The PDK used here is ASAP7 with modified .lib files: the timing, capacitance and power values were changed, while the .lef, .gds and wire RC files are unchanged. All results below are for the modified .lib, and differ from what the original PDK gives.

## config.mk

```make
export PLATFORM = asap7
export DESIGN_NAME = round_judge_flat
export DESIGN_NICKNAME = d
export VERILOG_FILES = /design/src/rtl/round_judge_pkg.sv /design/src/rtl/round_judge_if.sv /design/src/rtl/round_judge_rps_compare.sv /design/src/rtl/round_judge.sv /design/src/flat_wrapper.sv
export SDC_FILE = /design/constraint.sdc
export NUM_CORES = 1
export LEC_CHECK = 0
export BUFFER_PORTS_ARGS = -buffer_cell BUFx2_ASAP7_75t_R
export CAP_MARGIN = 20
export CORE_ASPECT_RATIO = 0.5
export CORE_MARGIN = 1
export CORE_UTILIZATION = 50
export CORNER = TC
export DETAILED_ROUTE_END_ITERATION = 12
export PLACE_DENSITY_LB_ADDON = 0.12
export SYNTH_ARGS = -nofsm -noshare
export SYNTH_HDL_FRONTEND = slang
export SYNTH_SLANG_ARGS = --single-unit
export TC_NLDM_LIB_FILES = /design/modified/asap7sc7p5t_AO_RVT_TT_nldm_211120.lib /design/modified/asap7sc7p5t_INVBUF_RVT_TT_nldm_220122.lib /design/modified/asap7sc7p5t_OA_RVT_TT_nldm_211120.lib /design/modified/asap7sc7p5t_SIMPLE_RVT_TT_nldm_211120.lib /design/modified/asap7sc7p5t_SEQ_RVT_TT_nldm_220123.lib
```

## constraint.sdc

```tcl
# times in ps, capacitances in fF
create_clock -name newClk -period 280 [get_ports newClk]
set_input_delay 28 -clock newClk [delete_from_list [all_inputs] [get_ports newClk]]
set_output_delay 28 -clock newClk [all_outputs]
set_load 2 [all_outputs]
```

## src/rtl/round_judge_pkg.sv

```systemverilog
// Shared encodings for the round judge: player moves, per-round results and FSM states.
package round_judge_pkg;

  typedef enum logic [1:0] {
    MV_NONE     = 2'b00,
    MV_ROCK     = 2'b01,
    MV_PAPER    = 2'b10,
    MV_SCISSORS = 2'b11
  } move_e;

  typedef enum logic [1:0] {
    RES_NONE = 2'b00,
    RES_P1   = 2'b01,
    RES_P2   = 2'b10,
    RES_TIE  = 2'b11
  } res_e;

  typedef enum logic [1:0] {
    ST_IDLE  = 2'b00,
    ST_WAIT  = 2'b01,
    ST_JUDGE = 2'b10,
    ST_DONE  = 2'b11
  } state_e;

endpackage

```

## src/rtl/round_judge_if.sv

```systemverilog
// Player handshake and result bus of the round judge; master = players/consumer, slave = judge.
interface round_judge_if #(
  parameter int ROUNDS = 5
);
  localparam int IDX_W = $clog2(ROUNDS + 1);

  logic                  p1_valid;
  logic [1:0]            p1_move;
  logic                  p1_ready;
  logic                  p2_valid;
  logic [1:0]            p2_move;
  logic                  p2_ready;
  logic [2*ROUNDS-1:0]   out_cr;
  logic [IDX_W-1:0]      round_idx;
  logic                  match_done;

  modport master (
    output p1_valid, p1_move, p2_valid, p2_move,
    input  p1_ready, p2_ready, out_cr, round_idx, match_done
  );

  modport slave (
    input  p1_valid, p1_move, p2_valid, p2_move,
    output p1_ready, p2_ready, out_cr, round_idx, match_done
  );
endinterface

```

## src/rtl/round_judge_rps_compare.sv

```systemverilog
// Combinational rock/paper/scissors comparison of two latched moves.
module rps_compare
  import round_judge_pkg::*;
(
  input  move_e p1_move,
  input  move_e p2_move,
  output res_e  result
);

  always_comb begin
    result = RES_P2;
    if (p1_move == MV_NONE || p2_move == MV_NONE) begin
      result = RES_NONE;
    end else if (p1_move == p2_move) begin
      result = RES_TIE;
    end else if ((p1_move == MV_ROCK     && p2_move == MV_SCISSORS) ||
                 (p1_move == MV_SCISSORS && p2_move == MV_PAPER)    ||
                 (p1_move == MV_PAPER    && p2_move == MV_ROCK)) begin
      result = RES_P1;
    end
  end

endmodule

```

## src/rtl/round_judge.sv

```systemverilog
// Round judge: collects one move per player per round, judges it and packs results into out_cr.
// Optional ROUND_TIMEOUT_EN: a lone latched player wins the round after TIMEOUT waiting cycles.
module round_judge
  import round_judge_pkg::*;
#(
  parameter int ROUNDS  = 5,
  parameter int TIMEOUT = 255
) (
  input  logic          newClk,
  input  logic          rst_n,
  input  logic          start,
  round_judge_if.slave  bus
);

  localparam int IDX_W = $clog2(ROUNDS + 1);
  localparam int OUT_W = 2 * ROUNDS;

  if (ROUNDS < 1 || TIMEOUT < 1) begin : g_param_check
    $error("round_judge: ROUNDS and TIMEOUT must both be at least 1");
  end

  state_e             state_q, state_d;
  move_e              p1_move_q, p1_move_d, p2_move_q, p2_move_d;
  logic               p1_lat_q, p1_lat_d, p2_lat_q, p2_lat_d;
  logic               p1_ready_q, p1_ready_d, p2_ready_q, p2_ready_d;
  logic               done_q, done_d;
  logic [OUT_W-1:0]   out_cr_q, out_cr_d;
  logic [IDX_W-1:0]   round_idx_q, round_idx_d;

  logic               p1_acc, p2_acc;
  res_e               cmp_res, judge_res;
  logic [ROUNDS-1:0]  slot_hit;

`ifdef ROUND_TIMEOUT_EN
  localparam int CNT_W = ($clog2(TIMEOUT + 1) > 8) ? $clog2(TIMEOUT + 1) : 8;
  logic [CNT_W-1:0]   cnt_q, cnt_d;
`endif

  rps_compare u_cmp (
    .p1_move (p1_move_q),
    .p2_move (p2_move_q),
    .result  (cmp_res)
  );

  // Ready is registered, so acceptance only depends on flops and the offered move.
  assign p1_acc = bus.p1_valid && p1_ready_q && (bus.p1_move != MV_NONE);
  assign p2_acc = bus.p2_valid && p2_ready_q && (bus.p2_move != MV_NONE);

  always_comb begin
`ifdef ROUND_TIMEOUT_EN
    // Only one latch set while judging means the round timed out.
    if (p1_lat_q && p2_lat_q) begin
      judge_res = cmp_res;
    end else if (p1_lat_q) begin
      judge_res = RES_P1;
    end else begin
      judge_res = RES_P2;
    end
`else
    judge_res = cmp_res;
`endif
  end

  for (genvar gi = 0; gi < ROUNDS; gi++) begin : g_slot
    assign slot_hit[gi] = (state_q == ST_JUDGE) && (round_idx_q == IDX_W'(gi));
  end

  always_comb begin
    state_d     = state_q;
    p1_move_d   = p1_move_q;
    p2_move_d   = p2_move_q;
    p1_lat_d    = p1_lat_q;
    p2_lat_d    = p2_lat_q;
    out_cr_d    = out_cr_q;
    round_idx_d = round_idx_q;
`ifdef ROUND_TIMEOUT_EN
    cnt_d       = cnt_q;
`endif

    case (state_q)
      ST_IDLE: begin
        if (start) state_d = ST_WAIT;
      end
      ST_WAIT: begin
        if (p1_acc) begin
          p1_move_d = move_e'(bus.p1_move);
          p1_lat_d  = 1'b1;
        end
        if (p2_acc) begin
          p2_move_d = move_e'(bus.p2_move);
          p2_lat_d  = 1'b1;
        end
        if (p1_lat_d && p2_lat_d) begin
          state_d = ST_JUDGE;
        end
`ifdef ROUND_TIMEOUT_EN
        else if (p1_lat_d ^ p2_lat_d) begin
          if (!(p1_lat_q ^ p2_lat_q)) begin
            cnt_d = '0;
          end else if (cnt_q >= CNT_W'(TIMEOUT)) begin
            state_d = ST_JUDGE;
          end else begin
            cnt_d = cnt_q + 1'b1;
          end
        end
`endif
      end
      ST_JUDGE: begin
        for (int k = 0; k < ROUNDS; k++) begin
          if (slot_hit[k]) out_cr_d[2*k +: 2] = judge_res;
        end
        round_idx_d = round_idx_q + 1'b1;
        p1_lat_d    = 1'b0;
        p2_lat_d    = 1'b0;
        p1_move_d   = MV_NONE;
        p2_move_d   = MV_NONE;
`ifdef ROUND_TIMEOUT_EN
        cnt_d       = '0;
`endif
        state_d     = (int'(round_idx_q) + 1 < ROUNDS) ? ST_WAIT : ST_DONE;
      end
      ST_DONE: begin
        if (start) state_d = ST_WAIT;
      end
    endcase

    // start overrides whatever the current state decided.
    if (start) begin
      state_d     = ST_WAIT;
      out_cr_d    = '0;
      round_idx_d = '0;
      p1_lat_d    = 1'b0;
      p2_lat_d    = 1'b0;
      p1_move_d   = MV_NONE;
      p2_move_d   = MV_NONE;
`ifdef ROUND_TIMEOUT_EN
      cnt_d       = '0;
`endif
    end

    p1_ready_d = (state_d == ST_WAIT) && !p1_lat_d;
    p2_ready_d = (state_d == ST_WAIT) && !p2_lat_d;
    done_d     = (state_d == ST_DONE);
  end

  always_ff @(posedge newClk or negedge rst_n) begin
    if (!rst_n) begin
      state_q     <= ST_IDLE;
      p1_move_q   <= MV_NONE;
      p2_move_q   <= MV_NONE;
      p1_lat_q    <= 1'b0;
      p2_lat_q    <= 1'b0;
      p1_ready_q  <= 1'b0;
      p2_ready_q  <= 1'b0;
      done_q      <= 1'b0;
      out_cr_q    <= '0;
      round_idx_q <= '0;
`ifdef ROUND_TIMEOUT_EN
      cnt_q       <= '0;
`endif
    end else begin
      state_q     <= state_d;
      p1_move_q   <= p1_move_d;
      p2_move_q   <= p2_move_d;
      p1_lat_q    <= p1_lat_d;
      p2_lat_q    <= p2_lat_d;
      p1_ready_q  <= p1_ready_d;
      p2_ready_q  <= p2_ready_d;
      done_q      <= done_d;
      out_cr_q    <= out_cr_d;
      round_idx_q <= round_idx_d;
`ifdef ROUND_TIMEOUT_EN
      cnt_q       <= cnt_d;
`endif
    end
  end

  assign bus.p1_ready   = p1_ready_q;
  assign bus.p2_ready   = p2_ready_q;
  assign bus.out_cr     = out_cr_q;
  assign bus.round_idx  = round_idx_q;
  assign bus.match_done = done_q;

endmodule

```

## src/flat_wrapper.sv

```systemverilog
// flat-port wrapper written by rule: the top's interface ports become plain ports
module round_judge_flat import round_judge_pkg::*;
#(
  parameter int ROUNDS  = 5,
  parameter int TIMEOUT = 255
)
  (newClk, rst_n, start, bus_p1_valid, bus_p1_move, bus_p2_valid, bus_p2_move, bus_p1_ready, bus_p2_ready, bus_out_cr, bus_round_idx, bus_match_done);
  round_judge_if #(.ROUNDS(ROUNDS)) bus_i ();
  input  logic newClk;
  input  logic rst_n;
  input  logic start;
  input wire logic [$bits(bus_i.p1_valid)-1:0] bus_p1_valid;
  input wire logic [$bits(bus_i.p1_move)-1:0] bus_p1_move;
  input wire logic [$bits(bus_i.p2_valid)-1:0] bus_p2_valid;
  input wire logic [$bits(bus_i.p2_move)-1:0] bus_p2_move;
  output wire logic [$bits(bus_i.p1_ready)-1:0] bus_p1_ready;
  output wire logic [$bits(bus_i.p2_ready)-1:0] bus_p2_ready;
  output wire logic [$bits(bus_i.out_cr)-1:0] bus_out_cr;
  output wire logic [$bits(bus_i.round_idx)-1:0] bus_round_idx;
  output wire logic [$bits(bus_i.match_done)-1:0] bus_match_done;
  assign bus_i.p1_valid = bus_p1_valid;
  assign bus_i.p1_move = bus_p1_move;
  assign bus_i.p2_valid = bus_p2_valid;
  assign bus_i.p2_move = bus_p2_move;
  assign bus_p1_ready = bus_i.p1_ready;
  assign bus_p2_ready = bus_i.p2_ready;
  assign bus_out_cr = bus_i.out_cr;
  assign bus_round_idx = bus_i.round_idx;
  assign bus_match_done = bus_i.match_done;
  round_judge #(.ROUNDS(ROUNDS), .TIMEOUT(TIMEOUT)) u_core (.newClk(newClk), .rst_n(rst_n), .start(start), .bus(bus_i));
endmodule
```

## asap7_excerpts/config.mk

```make
# From asap7/config.mk (excerpt)
# The design's config.mk overrides what is set with ?=.
export DONT_USE_CELLS          = *x1p*_ASAP7* *xp*_ASAP7*
export DONT_USE_CELLS          += SDF* ICG*
export MIN_ROUTING_LAYER       ?= M2
export MIN_CLK_ROUTING_LAYER   ?= M4
export MAX_ROUTING_LAYER       ?= M7
```

## asap7_excerpts/tech.lef

```lef
# From asap7/lef/asap7_tech_1x_201209.lef (excerpt)
LAYER M1
  TYPE ROUTING ;
  DIRECTION VERTICAL ;
  PITCH 0.036 ;
  WIDTH 0.018 ;
END M1
LAYER M2
  TYPE ROUTING ;
  DIRECTION HORIZONTAL ;
  WIDTH 0.018 ;
  PITCH 0.045 0.036 ;
END M2
LAYER M3
  TYPE ROUTING ;
  DIRECTION VERTICAL ;
  PITCH 0.036 ;
  WIDTH 0.018 ;
END M3
LAYER M4
  TYPE ROUTING ;
  DIRECTION HORIZONTAL ;
  PITCH 0.048 ;
  WIDTH 0.024 ;
END M4
LAYER M5
  TYPE ROUTING ;
  DIRECTION VERTICAL ;
  PITCH 0.048 ;
  WIDTH 0.024 ;
END M5
LAYER M6
  TYPE ROUTING ;
  DIRECTION HORIZONTAL ;
  PITCH 0.064 ;
  WIDTH 0.032 ;
END M6
LAYER M7
  TYPE ROUTING ;
  DIRECTION VERTICAL ;
  PITCH 0.064 ;
  WIDTH 0.032 ;
  TYPE ROUTING ;
  DIRECTION VERTICAL ;
END M7
# From asap7/lef/asap7sc7p5t_28_R_1x_220121a.lef (excerpt)
SITE asap7sc7p5t
  CLASS CORE ;
  SIZE 0.054 BY 0.270 ;
END asap7sc7p5t
```

## asap7_excerpts/setRC.tcl

```tcl
# From asap7/setRC.tcl (excerpt)
# Resistance in kohm and capacitance in fF, per um of wire. Final timing uses extracted values instead.
set_layer_rc -layer M2 -resistance 4.62311E-02 -capacitance 1.84542E-01
set_layer_rc -layer M3 -resistance 3.63251E-02 -capacitance 1.53955E-01
set_layer_rc -layer M4 -resistance 2.03083E-02 -capacitance 1.89434E-01
set_layer_rc -layer M5 -resistance 1.93005E-02 -capacitance 1.71593E-01
set_layer_rc -layer M6 -resistance 1.18619E-02 -capacitance 1.76146E-01
set_layer_rc -layer M7 -resistance 1.25311E-02 -capacitance 1.47030E-01
set_wire_rc -signal -resistance 3.23151E-02 -capacitance 1.73323E-01
set_wire_rc -clock -resistance 5.13971E-02 -capacitance 1.44549E-01
```

## asap7_excerpts/modified/cells.lib

```liberty
/* Modified .lib (not the original ASAP7 values) */
/* Excerpt of the modified library that the flow read. It holds, for a selection of cell families,
   the type with the most instances after synthesis of the first run. Some cells of the worst setup
   path after synthesis of the first run are included. Some of that path's arcs have their delay
   table, with only the index points near the path's slews and loads. Where several tables fit an
   arc's edges, the slowest sets its delay; tables that set no delay on this path are left out. The
   other tables are samples, cut to their first index points. Units and nominal conditions, the same
   in each file, are given once. Other cells, attributes and tables are omitted. */
/* /design/modified/asap7sc7p5t_AO_RVT_TT_nldm_211120.lib (modified) */
library (asap7sc7p5t_AO_RVT_TT_nldm_211120) {
  delay_model : table_lookup;
  capacitive_load_unit (1,ff);
  leakage_power_unit : "1pW";
  time_unit : "1ps";
  voltage_unit : "1V";
  input_threshold_pct_fall : 50;
  input_threshold_pct_rise : 50;
  nom_voltage : 0.7;
  output_threshold_pct_fall : 50;
  output_threshold_pct_rise : 50;
  slew_lower_threshold_pct_fall : 10;
  slew_lower_threshold_pct_rise : 10;
  slew_upper_threshold_pct_fall : 90;
  slew_upper_threshold_pct_rise : 90;
  lu_table_template (delay_template_7x7_x1) {
    variable_1 : input_net_transition;
    variable_2 : total_output_net_capacitance;
  }
  cell (AO21x1_ASAP7_75t_R) {
    area : 0.08748;
    leakage_power () {
      value : 289.986;
    }
    pin (Y) {
      direction : output;
      function : "(A1 * A2) + (B)";
      timing () {
        related_pin : "A1";
        timing_sense : positive_unate;
        timing_type : combinational;
        cell_rise (delay_template_7x7_x1) {
          index_1 ("5, 10, 20");
          index_2 ("0.72, 1.44");
          values ( \
            "10.7702, 12.8842", \
            "11.4859, 13.5988", \
            "12.8004, 14.9156" \
          );
        }
      }
    }
    pin (A1) {
      direction : input;
      capacitance : 0.750634;
    }
    pin (A2) {
      direction : input;
      capacitance : 0.769527;
    }
    pin (B) {
      direction : input;
      capacitance : 0.770495;
    }
  }
}
/* /design/modified/asap7sc7p5t_INVBUF_RVT_TT_nldm_220122.lib (modified) */
library (asap7sc7p5t_INVBUF_RVT_TT_nldm_211120) {
  lu_table_template (delay_template_7x7_x1) {
    variable_1 : input_net_transition;
    variable_2 : total_output_net_capacitance;
  }
  cell (BUFx2_ASAP7_75t_R) {
    area : 0.0729;
    leakage_power () {
      value : 282.402;
    }
    pin (Y) {
      direction : output;
      function : "A";
      timing () {
        related_pin : "A";
        timing_sense : positive_unate;
        timing_type : combinational;
        cell_fall (delay_template_7x7_x1) {
          index_1 ("20, 40, 80");
          index_2 ("2.88, 5.76, 11.52");
          values ( \
            "24.1372, 28.814, 37.6166", \
            "30.0794, 34.8351, 43.5811", \
            "38.2902, 43.2907, 52.1311" \
          );
        }
      }
    }
    pin (A) {
      direction : input;
      capacitance : 0.646478;
    }
  }
  cell (INVx1_ASAP7_75t_R) {
    area : 0.04374;
    leakage_power () {
      value : 72.6455;
    }
    pin (Y) {
      direction : output;
      function : "!A";
      timing () {
        related_pin : "A";
        timing_sense : negative_unate;
        timing_type : combinational;
        cell_rise (delay_template_7x7_x1) {
          index_1 ("5, 10, 20");
          index_2 ("0.72, 1.44");
          values ( \
            "3.93708, 5.60951", \
            "4.95864, 6.62106", \
            "6.60812, 8.7031" \
          );
        }
      }
    }
    pin (A) {
      direction : input;
      capacitance : 0.582732;
    }
  }
}
/* /design/modified/asap7sc7p5t_OA_RVT_TT_nldm_211120.lib (modified) */
library (asap7sc7p5t_OA_RVT_TT_nldm_211120) {
  lu_table_template (delay_template_7x7_x1) {
    variable_1 : input_net_transition;
    variable_2 : total_output_net_capacitance;
  }
  power_lut_template (power_template_7x7_x1) {
    variable_1 : input_transition_time;
    variable_2 : total_output_net_capacitance;
  }
  cell (OA211x2_ASAP7_75t_R) {
    area : 0.11664;
    leakage_power () {
      value : 320.061;
    }
    pin (Y) {
      direction : output;
      function : "(A1 * B * C) + (A2 * B * C)";
      timing () {
        related_pin : "B";
        timing_sense : positive_unate;
        timing_type : combinational;
        when : "(A1 * !A2 * C)";
        cell_rise (delay_template_7x7_x1) {
          index_1 ("10, 20, 40");
          index_2 ("1.44, 2.88, 5.76");
          values ( \
            "13.7982, 15.8278, 19.2198", \
            "14.9702, 16.9988, 20.3874", \
            "17.2848, 19.2761, 22.684" \
          );
        }
      }
      internal_power () {
        related_pin : "C";
        when : "(!A1 * A2 * B)";
        rise_power (power_template_7x7_x1) {
          index_1 ("5, 10");
          index_2 ("1.44, 2.88, 5.76");
          values ( \
            "0.255431, 0.263822, 0.274541", \
            "0.252756, 0.261335, 0.272791" \
          );
        }
      }
    }
    pin (A1) {
      direction : input;
      capacitance : 0.610115;
    }
    pin (A2) {
      direction : input;
      capacitance : 0.646135;
    }
    pin (B) {
      direction : input;
      capacitance : 0.492265;
    }
    pin (C) {
      direction : input;
      capacitance : 0.505567;
    }
  }
}
/* /design/modified/asap7sc7p5t_SIMPLE_RVT_TT_nldm_211120.lib (modified) */
library (asap7sc7p5t_SIMPLE_RVT_TT_nldm_211120) {
  lu_table_template (delay_template_7x7_x1) {
    variable_1 : input_net_transition;
    variable_2 : total_output_net_capacitance;
  }
  power_lut_template (power_template_7x7_x1) {
    variable_1 : input_transition_time;
    variable_2 : total_output_net_capacitance;
  }
  cell (AND3x1_ASAP7_75t_R) {
    area : 0.08748;
    leakage_power () {
      value : 154.163;
    }
    pin (Y) {
      direction : output;
      function : "(A * B * C)";
      timing () {
        related_pin : "A";
        timing_sense : positive_unate;
        timing_type : combinational;
        cell_rise (delay_template_7x7_x1) {
          index_1 ("5, 10, 20");
          index_2 ("0.72, 1.44");
          values ( \
            "11.8277, 13.8702", \
            "12.5275, 14.5955", \
            "14.0752, 16.0837" \
          );
        }
      }
    }
    pin (A) {
      direction : input;
      capacitance : 0.754886;
    }
    pin (B) {
      direction : input;
      capacitance : 0.707859;
    }
    pin (C) {
      direction : input;
      capacitance : 0.706931;
    }
  }
  cell (NAND2x1_ASAP7_75t_R) {
    area : 0.08748;
    leakage_power () {
      value : 248.161;
    }
    pin (Y) {
      direction : output;
      function : "(!A) + (!B)";
      timing () {
        related_pin : "B";
        timing_sense : negative_unate;
        timing_type : combinational;
        cell_rise (delay_template_7x7_x1) {
          index_1 ("5, 10, 20, 40");
          index_2 ("0.72, 1.44");
          values ( \
            "6.81939, 9.30091", \
            "8.23122, 10.6666", \
            "10.7798, 13.5917", \
            "14.3985, 18.235" \
          );
        }
      }
      internal_power () {
        related_pin : "B";
        rise_power (power_template_7x7_x1) {
          index_1 ("5, 10");
          index_2 ("0.72, 1.44, 2.88");
          values ( \
            "0.349011, 0.362894, 0.374139", \
            "0.335281, 0.346158, 0.35874" \
          );
        }
      }
    }
    pin (A) {
      direction : input;
      capacitance : 1.01989;
    }
    pin (B) {
      direction : input;
      capacitance : 1.02004;
    }
  }
  cell (NOR2x1_ASAP7_75t_R) {
    area : 0.08748;
    leakage_power () {
      value : 106.682;
    }
    pin (Y) {
      direction : output;
      function : "(!A * !B)";
      timing () {
        related_pin : "A";
        timing_sense : negative_unate;
        timing_type : combinational;
        cell_rise (delay_template_7x7_x1) {
          index_1 ("5, 10");
          index_2 ("0.72, 1.44, 2.88");
          values ( \
            "5.31779, 6.92535, 10.0923", \
            "6.17932, 7.79957, 10.9829" \
          );
        }
      }
    }
    pin (A) {
      direction : input;
      capacitance : 1.28174;
    }
    pin (B) {
      direction : input;
      capacitance : 1.30199;
    }
  }
  cell (OR3x1_ASAP7_75t_R) {
    area : 0.08748;
    leakage_power () {
      value : 170.901;
    }
    pin (Y) {
      direction : output;
      function : "(A) + (B) + (C)";
    }
    pin (A) {
      direction : input;
      capacitance : 0.721641;
    }
    pin (B) {
      direction : input;
      capacitance : 0.674736;
    }
    pin (C) {
      direction : input;
      capacitance : 0.675085;
    }
  }
  cell (OR4x2_ASAP7_75t_R) {
    area : 0.11664;
    pin (Y) {
      direction : output;
      function : "(A) + (B) + (C) + (D)";
      timing () {
        related_pin : "A";
        timing_sense : positive_unate;
        timing_type : combinational;
        cell_fall (delay_template_7x7_x1) {
          index_1 ("20, 40");
          index_2 ("2.88, 5.76");
          values ( \
            "25.6375, 29.5647", \
            "28.5938, 32.5048" \
          );
        }
      }
    }
    pin (A) {
      direction : input;
      capacitance : 0.724987;
    }
    pin (B) {
      direction : input;
      capacitance : 0.672924;
    }
    pin (C) {
      direction : input;
      capacitance : 0.668955;
    }
    pin (D) {
      direction : input;
      capacitance : 0.6902;
    }
  }
  cell (TIEHIx1_ASAP7_75t_R) {
    area : 0.04374;
    leakage_power () {
      value : 2.23592;
    }
    pin (H) {
      direction : output;
      function : "1";
    }
  }
  cell (XNOR2x1_ASAP7_75t_R) {
    area : 0.17496;
    leakage_power () {
      value : 388.021;
    }
    pin (Y) {
      direction : output;
      function : "(A * B) + (!A * !B)";
      timing () {
        related_pin : "A";
        timing_sense : positive_unate;
        timing_type : combinational;
        when : "B";
        cell_rise (delay_template_7x7_x1) {
          index_1 ("5, 10");
          index_2 ("0.72, 1.44");
          values ( \
            "16.5825, 18.4518", \
            "17.8174, 19.6046" \
          );
        }
      }
    }
    pin (A) {
      direction : input;
      capacitance : 1.48917;
    }
    pin (B) {
      direction : input;
      capacitance : 1.48602;
    }
  }
}
/* /design/modified/asap7sc7p5t_SEQ_RVT_TT_nldm_220123.lib (modified) */
library (asap7sc7p5t_SEQ_RVT_TT_nldm_220123) {
  lu_table_template (delay_template_7x7) {
    variable_1 : input_net_transition;
    variable_2 : total_output_net_capacitance;
  }
  power_lut_template (passive_power_template_7x1) {
    variable_1 : input_transition_time;
  }
  cell (DFFASRHQNx1_ASAP7_75t_R) {
    area : 0.37908;
    leakage_power () {
      value : 582.881;
    }
    pin (QN) {
      direction : output;
      function : "IQN";
      timing () {
        related_pin : "CLK";
        timing_sense : non_unate;
        timing_type : rising_edge;
        cell_fall (delay_template_7x7) {
          index_1 ("5, 10");
          index_2 ("1.44, 2.88, 5.76");
          values ( \
            "50.5757, 58.478, 70.1614", \
            "52.0764, 59.9825, 71.6658" \
          );
        }
      }
    }
    pin (CLK) {
      direction : input;
      capacitance : 0.481415;
      internal_power () {
        when : "(!D * !RESETN * !SETN * !QN)";
        rise_power (passive_power_template_7x1) {
          index_1 ("5, 10");
          values ( \
            "0.349788, 0.345981" \
          );
        }
      }
    }
    pin (D) {
      direction : input;
      capacitance : 0.584146;
    }
    pin (RESETN) {
      direction : input;
      capacitance : 0.769382;
    }
    pin (SETN) {
      direction : input;
      capacitance : 1.12263;
    }
    ff (IQN,IQNN) {
      clear : "!SETN";
      clocked_on : "CLK";
      next_state : "!D";
      preset : "!RESETN";
    }
  }
}
```

(results with the modified .lib)
# The excerpt's cells in the synthesized netlist of the first run
# synth_cell_usage
cell,n,area_um2
INVx1,27,1.181
DFFASRHQNx1,24,9.098
OA211x2,16,1.866
NAND2x1,15,1.312
AND3x1,6,0.525
AO21x1,5,0.437
NOR2x1,4,0.350
OR3x1,4,0.350
OR4x2,3,0.350
BUFx2,2,0.146
XNOR2x1,1,0.175
TIEHIx1,1,0.044
types not in the excerpt (12),19,2.274
total,127,18.108

# Worst setup path after synthesis of the first run, arc by arc
# Ideal clock, no wire load.
# synth_launch
path_kind,flip-flop to flip-flop
launch_clk_at_ps,0.0
# synth_arcs
cell,pins,edge_in_out,in_slew_ps,load_fF,arc_delay_ps
DFFASRHQNx1,CLK->QN,rise->fall,0.0,1.95,51.9
BUFx2,A->Y,fall->fall,27.3,7.79,34.1
OR4x2,A->Y,fall->fall,27.4,4.80,29.3
NAND2x1,B->Y,fall->rise,15.5,0.49,8.8
OA211x2,B->Y,rise->rise,12.4,0.58,12.9
# synth_capture
t_arrival_ps,137.0
required_time_ps,264.1
slack_ps,127.1

(results with the modified .lib)
==> results.toml, run 1 <==
[grt]
grt_use_total_pct = 6.45
grt_pass1_vias = 1215
grt.overflow.total = 0
grt_max_degree = 25
grt_pass1_wl_um = 533

[critical_path]
endpoint = "bus_round_idx[1]"
r2r_end = "u_core.p2_move_q[1]"
crit_start = "u_core.bus.round_idx[1]"
r2r_setup_slack_ps = 95
critPathKind = "reg2out"
path_cells = "INVx1 > BUFx2"
cp-start-kind = "flop"
setup.worst_path.end_class = "output pin"
slowest_stage = "DFFASRHQNx1"
crit_family = "flip-flops"
path_buf_inv = 2
crit_cells = 2
rr_worst_depth = 4
required_ps = 252
arrival_ps = 161
max_stage_delay_ps = 76
crit_fanout = 5
r2r-start = "u_core.state_q[1]"

[sta]
fmax_mhz = 5290
maxSlewViolCount = 0
setup-violations-final = 0
min_period_ps = 189
hold_viol = 0
tightest_slew_ps = 101
rsz0062_at_grt = "no"
slew_headroom_pct = 68.4
post-route-period-util_pct = 67.5
fin_skew_ps = 3.83
finalSetupTns_ps = 0

[floorplan]
num_rows = 15
coreArea_sq_um = 34.3
dieArea_sq_um = 65.7
fp.dieH_um = 6.26
ios = 25
die_w_um = 10.5
start_util_pct = 52.7

[yosys]
yosys.area.top_type = "DFFASRHQNx1"
synth.distinct_cells = 24
ys_warn_count = 1
ys_seq_area_share_pct = 50.2
synth_area_sq_um = 18.1
synthCells = 127
yosys.area.top_type_share_pct = 50.2
avgSynthCellArea_sq_um = 0.143
synth-seq-cells = 24
synth_area_leaders = "DFFASRHQNx1 (50%), OA211x2 (10%), NAND2x1 (7.2%), INVx1 (6.5%), AND3x1 (2.9%)"

[pwr]
ir_worst_vdd_uv = 2690
p_leak_nw = 31.6
power_density_nw_per_um2 = 13100
power_w = 0.000291

[clock_network]
clock_latency_ps = 45
post_cts_resized = 0
htreeDepth = 1
tritoncts = "done"
postCtsSetupRepairBufs = 0
cts_root_buf = "BUFx2"
path_clk_slew_ps = 37
cts_hold_buf = 6
cts_max_path_buffers = 2
clock_sinks = 24
cts_buffers = 3

[detailed_routing]
first_pass_iters = 2
wl_per_cell_um = 1.49
dr_wl_m4_um = 27
vias = 1322
wl_m2_um = 128
route.top_layer_used = "M5"
viasPerCell = 6.27
ant_nets = 0
drt_iter0_drc = 34
drc = 0
routed_wl_um = 315
wl_m3_um = 147

[layout]
syn_to_final_growth_pct = 23.0
multiInputGateArea_sq_um = 7.49
final_nets = 191
fin_cells = 211
drive_gt1_share_pct = 33.1
diodes = 0
seqCellArea_sq_um = 9.10
fillers = 202

[place]
gp_congestion = 0.530
dp_cells = 201
hpwl_um = 237
port_buffers = 24

[status]
status = "finished, final reports clean"

[flow_run]
cap_violations = 0

[worst_hold_path]
worstHoldPathType = "in2reg"
min_from = "start"
==> cells in the final DEF, fill, tap and decap left out, types with 2 or more instances in the layout <==
| master | n |
|---|---|
| OR4x2 | 3 |
| AO21x1 | 5 |
| BUFx2 | 33 |
| NAND2x1 | 15 |
| AOI211x1 | 2 |
| AND3x1 | 6 |
| NOR2x1 | 4 |
| AND2x2 | 4 |
| OA211x2 | 16 |
| DFFASRHQNx1 | 24 |
| OAI21x1 | 3 |
| OR3x1 | 4 |
| TIEHIx1 | 24 |
| INVx1 | 27 |
| OR5x1 | 2 |
==> cells by family after synthesis <==
kind of cell,count (synthesis),share of synthesized area (%)
flops,24,50.2
other cells,1,0.242
simple gates,41,21.0
buf+inv,30,8.13
compound gates,30,19.4
xor+xnor,1,0.966
==> power by group <==
group          leakage [nW]  switching (W)  internal, W
Clock                 0.918      0.0000313    0.0000254
Sequential             7.33      0.0000229     0.000113
Combinational          23.4      0.0000459    0.0000524
==> worst min-delay path by stage <==
stage	cells past startpoint	slack (ps)	to
floorplan	0	10	u_core.bus.match_done
global placement	2	43	u_core.bus.round_idx[2]
detailed placement	2	43	u_core.bus.round_idx[2]
CTS	3	0.6	u_core.bus.round_idx[2]
global route	3	1	u_core.bus.round_idx[2]
finish	3	2	u_core.bus.round_idx[2]
==> Yosys cell counts, drive strengths merged <==
library cell,count
AOI21,1
AO221,1
INV,27
OR4,4
NOR2,4
AND2,4
BUF,3
AOI22,1
NAND2,16
XNOR2,1
AOI211,2
OR5,2
AND3,6
OA211,16
AO21,5
OA21,1
OR3,4
OR2,1
TIEHI,1
OAI21,3
DFFASRHQN,24
==> metrics by stage <==
stage	hold slack, ps	instance area [sq um]	utilization [%]	setup WS, ps
after floorplan	9.59	19.1	-	127
after global placement	43.3	21.4	62.5	103
after detailed placement	43.2	21.4	62.5	99.5
after CTS	0.565	22.3	64.9	90.7
after global routing	1.16	22.3	64.9	85.8
final	1.99	22.3	64.9	91.0
==> worst register-to-register path, delay by kind of cell, from the launching register on <==
family	cells	stage delay (ps)
AND/OR/NAND/NOR	2	44
AO/OA/AOI/OAI	1	14
buffers and inverters	1	24
flip-flops	1	94
==> registers in the layout, summed over array words and instances, names as in the netlist <==
name	count
u_core.bus.out_cr	10
u_core.bus.round_idx	3
u_core.p1_move_q	2
u_core.p2_move_q	2
u_core.state_q	2
u_core.bus.match_done	1
u_core.bus.p1_ready	1
u_core.bus.p2_ready	1
u_core.p1_lat_q	1
u_core.p2_lat_q	1
==> routing by layer <==
| metal | up-vias | GRT usage, % |
|---|---|---|
| M1 | 507 | - |
| M6 | 0 | 0 |
| M2 | 724 | 13.8 |
| M3 | 76 | 12.8 |
| M7 | - | 0 |
| M4 | 15 | 2.83 |
| M5 | 0 | 2.08 |
==> cell type report <==
class | count | share of cell area, %
tie cells | 24 | 4.71
clock buffers | 4 | 1.77
flip-flops and latches | 24 | 40.8
well taps | 30 | 3.93
multi-input cells | 72 | 33.6
inverters | 27 | 5.30
repair buffers | 30 | 9.82
No activity file was read; power rests on OpenSTA's default activity.
==> inputs of run 2 (changes only) <==
- ABC_AREA: unset -> 1
- clock period: 280 -> 170 ps (I/O delays scaled with it)
(results with the modified .lib)
==> results.toml, run 2 <==
[status]
status = "finished, final reports clean"

[critical_path]
setup.worst_path.end_class = "flop"
crit_family = "flip-flops"
crit_fanout = 5
cp-start-kind = "flop"
path_buf_inv = 1
path_cells = "NAND2x1 > AND3x1 > INVx1 > NOR2x1 > OA21x2"
required_ps = 202
slowest_stage = "DFFASRHQNx1"
critPathKind = "reg2reg"
max_stage_delay_ps = 75
arrival_ps = 189

[sta]
hold_viol = 0
hold_slack_ps = 5.87
setup-violations-final = 0
min_period_ps = 157
fmax_mhz = 6360
rsz0062_at_grt = "no"
fin_skew_ps = 4.34
maxSlewViolCount = 0
tightest_slew_ps = 97.3
finalSetupTns_ps = 0
slew_headroom_pct = 69.6
post-route-period-util_pct = 92.5

[yosys]
synthCells = 143
synth-compound-area-share_pct = 20.1
avgSynthCellArea_sq_um = 0.135
yosysMostFrequentCell = "DFFASRHQNx1"
synth_commonest_cells = "DFFASRHQNx1 (24), INVx1 (23), NAND2x1 (19), OAI21x1 (15), OA21x2 (12)"
synth-xor-area-share_pct = 0.830
synth_area_leaders = "DFFASRHQNx1 (47%), OAI21x1 (9.0%), NAND2x1 (8.6%), OA21x2 (6.3%), INVx1 (5.2%)"
synth-seq-cells = 24
synth_area_sq_um = 19.3
synth_comb_area_leader = "simple AND/OR/NAND/NOR gates"
synth-async-reset-ratio_pct = 100
synthFlopType = "DFFASRHQNx1"
synth_fa_ha_area_share_pct = 0
synth.distinct_cells = 23
yosys.area_share.simple_pct = 23.0
yosys.area.top_type_share_pct = 47.1
ys_warn_count = 1
ys_seq_area_share_pct = 47.1
yosys.area.top_type = "DFFASRHQNx1"

[pwr]
ir_worst_vdd_uv = 6590
p_leak_nw = 33.9
power_density_nw_per_um2 = 22500

[clock_network]
cts_root_buf = "BUFx2"
path_clk_slew_ps = 37
cts_max_path_buffers = 2
cts_buffers = 3
tritoncts = "done"
post_cts_resized = 0
clock_latency_ps = 45
htreeDepth = 1
clock_sinks = 24

[detailed_routing]
viasPerCell = 5.59
wl_per_cell_um = 1.28
drt_iter0_drc = 33
first_pass_iters = 3
ant_nets = 0
drc = 0
vias = 1335
routed_wl_um = 307

[grt]
grt_use_total_pct = 6.02
grt.overflow.total = 0
grt_pass1_vias = 1277
grt_pass1_wl_um = 539
grt_max_degree = 25

[layout]
syn_to_final_growth_pct = 26.3
final_cell_mix = "BUFx2 (40), DFFASRHQNx1 (24), TIEHIx1 (24)"
final_area_sq_um = 24.4
final_common_cell = "BUFx2"
drive_gt1_share_pct = 35.9
final_nets = 219
largest_reg_flops = 10
diodes = 0
fin_util_pct = 68.9

[floorplan]
num_rows = 15
ios = 25
start_util_pct = 54.6
die_w_um = 10.8
fp.dieH_um = 6.40
dieArea_sq_um = 69.0
coreArea_sq_um = 35.4

[place]
gp_congestion = 0.497
placed_area_sq_um = 22.9
hpwl_um = 239
port_buffers = 24

[flow_run]
cap_violations = 0

[worst_hold_path]
worstHoldPathType = "in2reg"
run 2: changes by cell type after synthesis, moves of 3 or more:
cell / previous run / this run
OA211x2: 16 / 0
OAI21x1: 3 / 15
OA21x2: 1 / 12
NOR2x1: 4 / 10
INVx2: 0 / 5
INVx1: 27 / 23
NAND2x1: 15 / 19
OR4x2: 3 / 0
run 2: timing repair:
item,4_1_cts,5_1_grt
setup endpoints to repair,0,2
hold buffers,9,4
endpoints found under the hold margin,34,4
setup buffers,0,2
run 2: where the power goes:
group	leakage (nW)	internal (W)	switching, W
Sequential	7.66	0.000206	0.0000236
Clock	0.918	0.0000418	0.0000512
Combinational	25.4	0.000113	0.000115
Total	33.9	0.000361	0.000190
run 2: cell type report:
type / instances / area, sq um
tie cells: 24 / 1.05
clock buffers: 4 / 0.394
flip-flops and latches: 24 / 9.10
repair buffers: 40 / 2.96
fillers: 203 / 11.0
multi-input cells: 86 / 8.49
well taps: 30 / 0.875
inverters: 31 / 1.56
run 2: worst register-to-register path: stages (launching register included):
cell	delay, ps
DFFASRHQNx1	75
NAND2x1	19
AND3x1	18
INVx1	6
NOR2x1	13
OA21x2	13
run 2: worst paths after layout:
path / cells past startpoint / endpoint / startpoint / slack, ps
min: 5 / u_core.bus.round_idx[2] / start / 6
max reg2reg: 5 / u_core.bus.out_cr[9] / u_core.p2_move_q[1] / 13
max: 5 / u_core.bus.out_cr[9] / u_core.p2_move_q[1] / 13
min in group asynchronous: 3 / u_core.p2_lat_q / rst_n / 8
min reg2reg: 2 / u_core.bus.out_cr[6] / u_core.bus.out_cr[6] / 49
max in group asynchronous: 3 / u_core.bus.round_idx[0] / rst_n / 134
run 2: metrics by stage:
stage	std cells	total power, W	worst slack, ps
floorplan	166	0.000414	20.7
global placement	220	0.000453	20.9
detailed placement	220	0.000455	19.1
CTS	233	0.000548	0.268
global route	239	0.000569	6.00
finish	239	0.000550	12.7
run 2: kinds of logic (layout without fill, tap and decap cells):
group,count (synthesis),count (layout)
AOI/OAI and AO/OA,36,36
xor gates and xnor gates,1,1
buffers and inverters,32,75
DFF,24,24
other,1,24
and+or+nand+nor,49,49
run 2: routing by layer:
| metal | wire length (um) | track usage [%] |
|---|---|---|
| M5 | 10 | 1.68 |
| M7 | 0 | 0 |
| M6 | 0 | 0 |
| M2 | 118 | 13.4 |
| M3 | 151 | 11.4 |
| M4 | 27 | 3.26 |
==> inputs of run 3 (changes only) <==
- ABC_AREA: 1 -> unset
- BUFFER_PORTS_ARGS: -buffer_cell BUFx2_ASAP7_75t_R -> unset
- DONT_BUFFER_PORTS: unset -> 1
(results with the modified .lib)
==> results.toml, run 3 (synthesis gave the netlist of run 1 again) <==
[layout]
final_cell_mix = "BUFx2 (29), INVx1 (27), DFFASRHQNx1 (24), TIEHIx1 (24), OA211x2 (16)"
largest_reg_flops = 10
final_area_sq_um = 22.0
final_nets = 189
final_common_cell = "BUFx2"
drive_gt1_share_pct = 32.0
diodes = 0
syn_to_final_growth_pct = 21.7

[worst_hold_path]
worstHoldPathType = "in2reg"

[detailed_routing]
wl_per_cell_um = 1.60
drc = 0
drt_iter0_drc = 40
ant_nets = 0
viasPerCell = 6.40
vias = 1332
routed_wl_um = 332
first_pass_iters = 2

[clock_network]
cts_buffers = 3
postCtsSetupRepairBufs = 0
tritoncts = "done"
clock_sinks = 24
cts_max_path_buffers = 2
post_cts_resized = 0
cts_hold_buf = 26
cts_root_buf = "BUFx2"
path_clk_slew_ps = 36
clock_latency_ps = 45
htreeDepth = 1

[place]
placed_area_sq_um = 19.9
gp_congestion = 0.513
hpwl_um = 235
port_buffers = 0

[grt]
grt_use_total_pct = 6.69
grt_pass1_wl_um = 552
grt.overflow.total = 0
grt_pass1_vias = 1210
grt_max_degree = 17

[floorplan]
num_rows = 15
die_w_um = 10.5
ios = 25
start_util_pct = 52.7
dieArea_sq_um = 65.7
fp.dieH_um = 6.26
coreArea_sq_um = 34.3

[sta]
slew_headroom_pct = 78.8
maxSlewViolCount = 0
setup-violations-final = 0
min_period_ps = 166
fmax_mhz = 6010
fin_skew_ps = 5.52
hold_viol = 0
finalSetupTns_ps = 0
post-route-period-util_pct = 97.9
rsz0062_at_grt = "no"
tightest_slew_ps = 67.8

[critical_path]
critPathKind = "reg2reg"
crit_fanout = 8
cp-start-kind = "flop"
setup.worst_path.end_class = "flop"
required_ps = 205
arrival_ps = 201

[flow_run]
cap_violations = 0

[status]
status = "finished, final reports clean"

[pwr]
p_leak_nw = 30.3
ir_worst_vdd_uv = 4960
power_density_nw_per_um2 = 21300
power_w = 0.000470
run 3: cell types whose count changed in the layout (fill, tap and decap cells not counted), moves of 3 or more:
cell     previous run  this run
OR4x2               0         3
BUFx2              40        29
OA21x2             12         1
OAI21x1            15         3
OA211x2             0        16
NOR2x1             10         4
INVx2               5         0
NAND2x1            19        15
INVx1              23        27
run 3: final cells by class:
cell class / count / area (sq um)
Clock buffer: 3 / 0.219
Fill cell: 201 / 12.3
Inverter: 27 / 1.18
Multi-Input combinational cell: 72 / 7.49
Sequential cell: 24 / 9.10
Tap cell: 30 / 0.875
Tie cell: 24 / 1.05
Timing Repair Buffer: 28 / 2.13
run 3: worst paths after layout:
path,startpoint,endpoint,slack [ps],cells after the start
max,u_core.state_q[0],u_core.p1_move_q[0],4,5
min,bus_p1_valid,u_core.p1_lat_q,4,5
max reg2reg,u_core.state_q[0],u_core.p1_move_q[0],4,5
min reg2reg,u_core.state_q[1],u_core.state_q[0],52,2
max in group asynchronous,rst_n,u_core.bus.out_cr[7],94,5
min in group asynchronous,rst_n,u_core.bus.out_cr[1],10,4
run 3: stage by stage:
| step | setup WS (ps) | util [%] | hold WS [ps] | std cells |
|---|---|---|---|---|
| 2_1_floorplan | 17.1 | - | -1.41 | 150 |
| 3_3_place_gp | 17.3 | 58.0 | -0.861 | 179 |
| 3_5_place_dp | 16.3 | 58.0 | -0.999 | 179 |
| 4_1_cts | 5.18 | 64.2 | 4.32 | 208 |
| 5_1_grt | 0.842 | 64.2 | 4.03 | 208 |
| 6_report | 3.56 | 64.2 | 4.19 | 208 |
run 3: routing by layer:
layer  vias to the layer above  track usage [%]  wire length [um]
M1                         502                -                 -
M2                         734             15.3               131
M3                          82             12.6               151
M4                          14             3.51                39
M5                           0             1.29                 9
M6                           0                0                 0
M7                           -                0                 0
run 3: worst max-delay path: stages, from the launching register on:
cell and delay [ps]:
DFFASRHQNx1 59, BUFx6f 24, OR5x1 33, NAND2x1 11
OA211x2 14, BUFx2 14
run 3: power by group:
group / switching [W] / total (W) / internal, W
clock: 0.0000489 / 0.0000693 / 0.0000204
combinational: 0.0000909 / 0.000188 / 0.0000973
sequential: 0.0000265 / 0.000213 / 0.000186
total: 0.000166 / 0.000470 / 0.000304
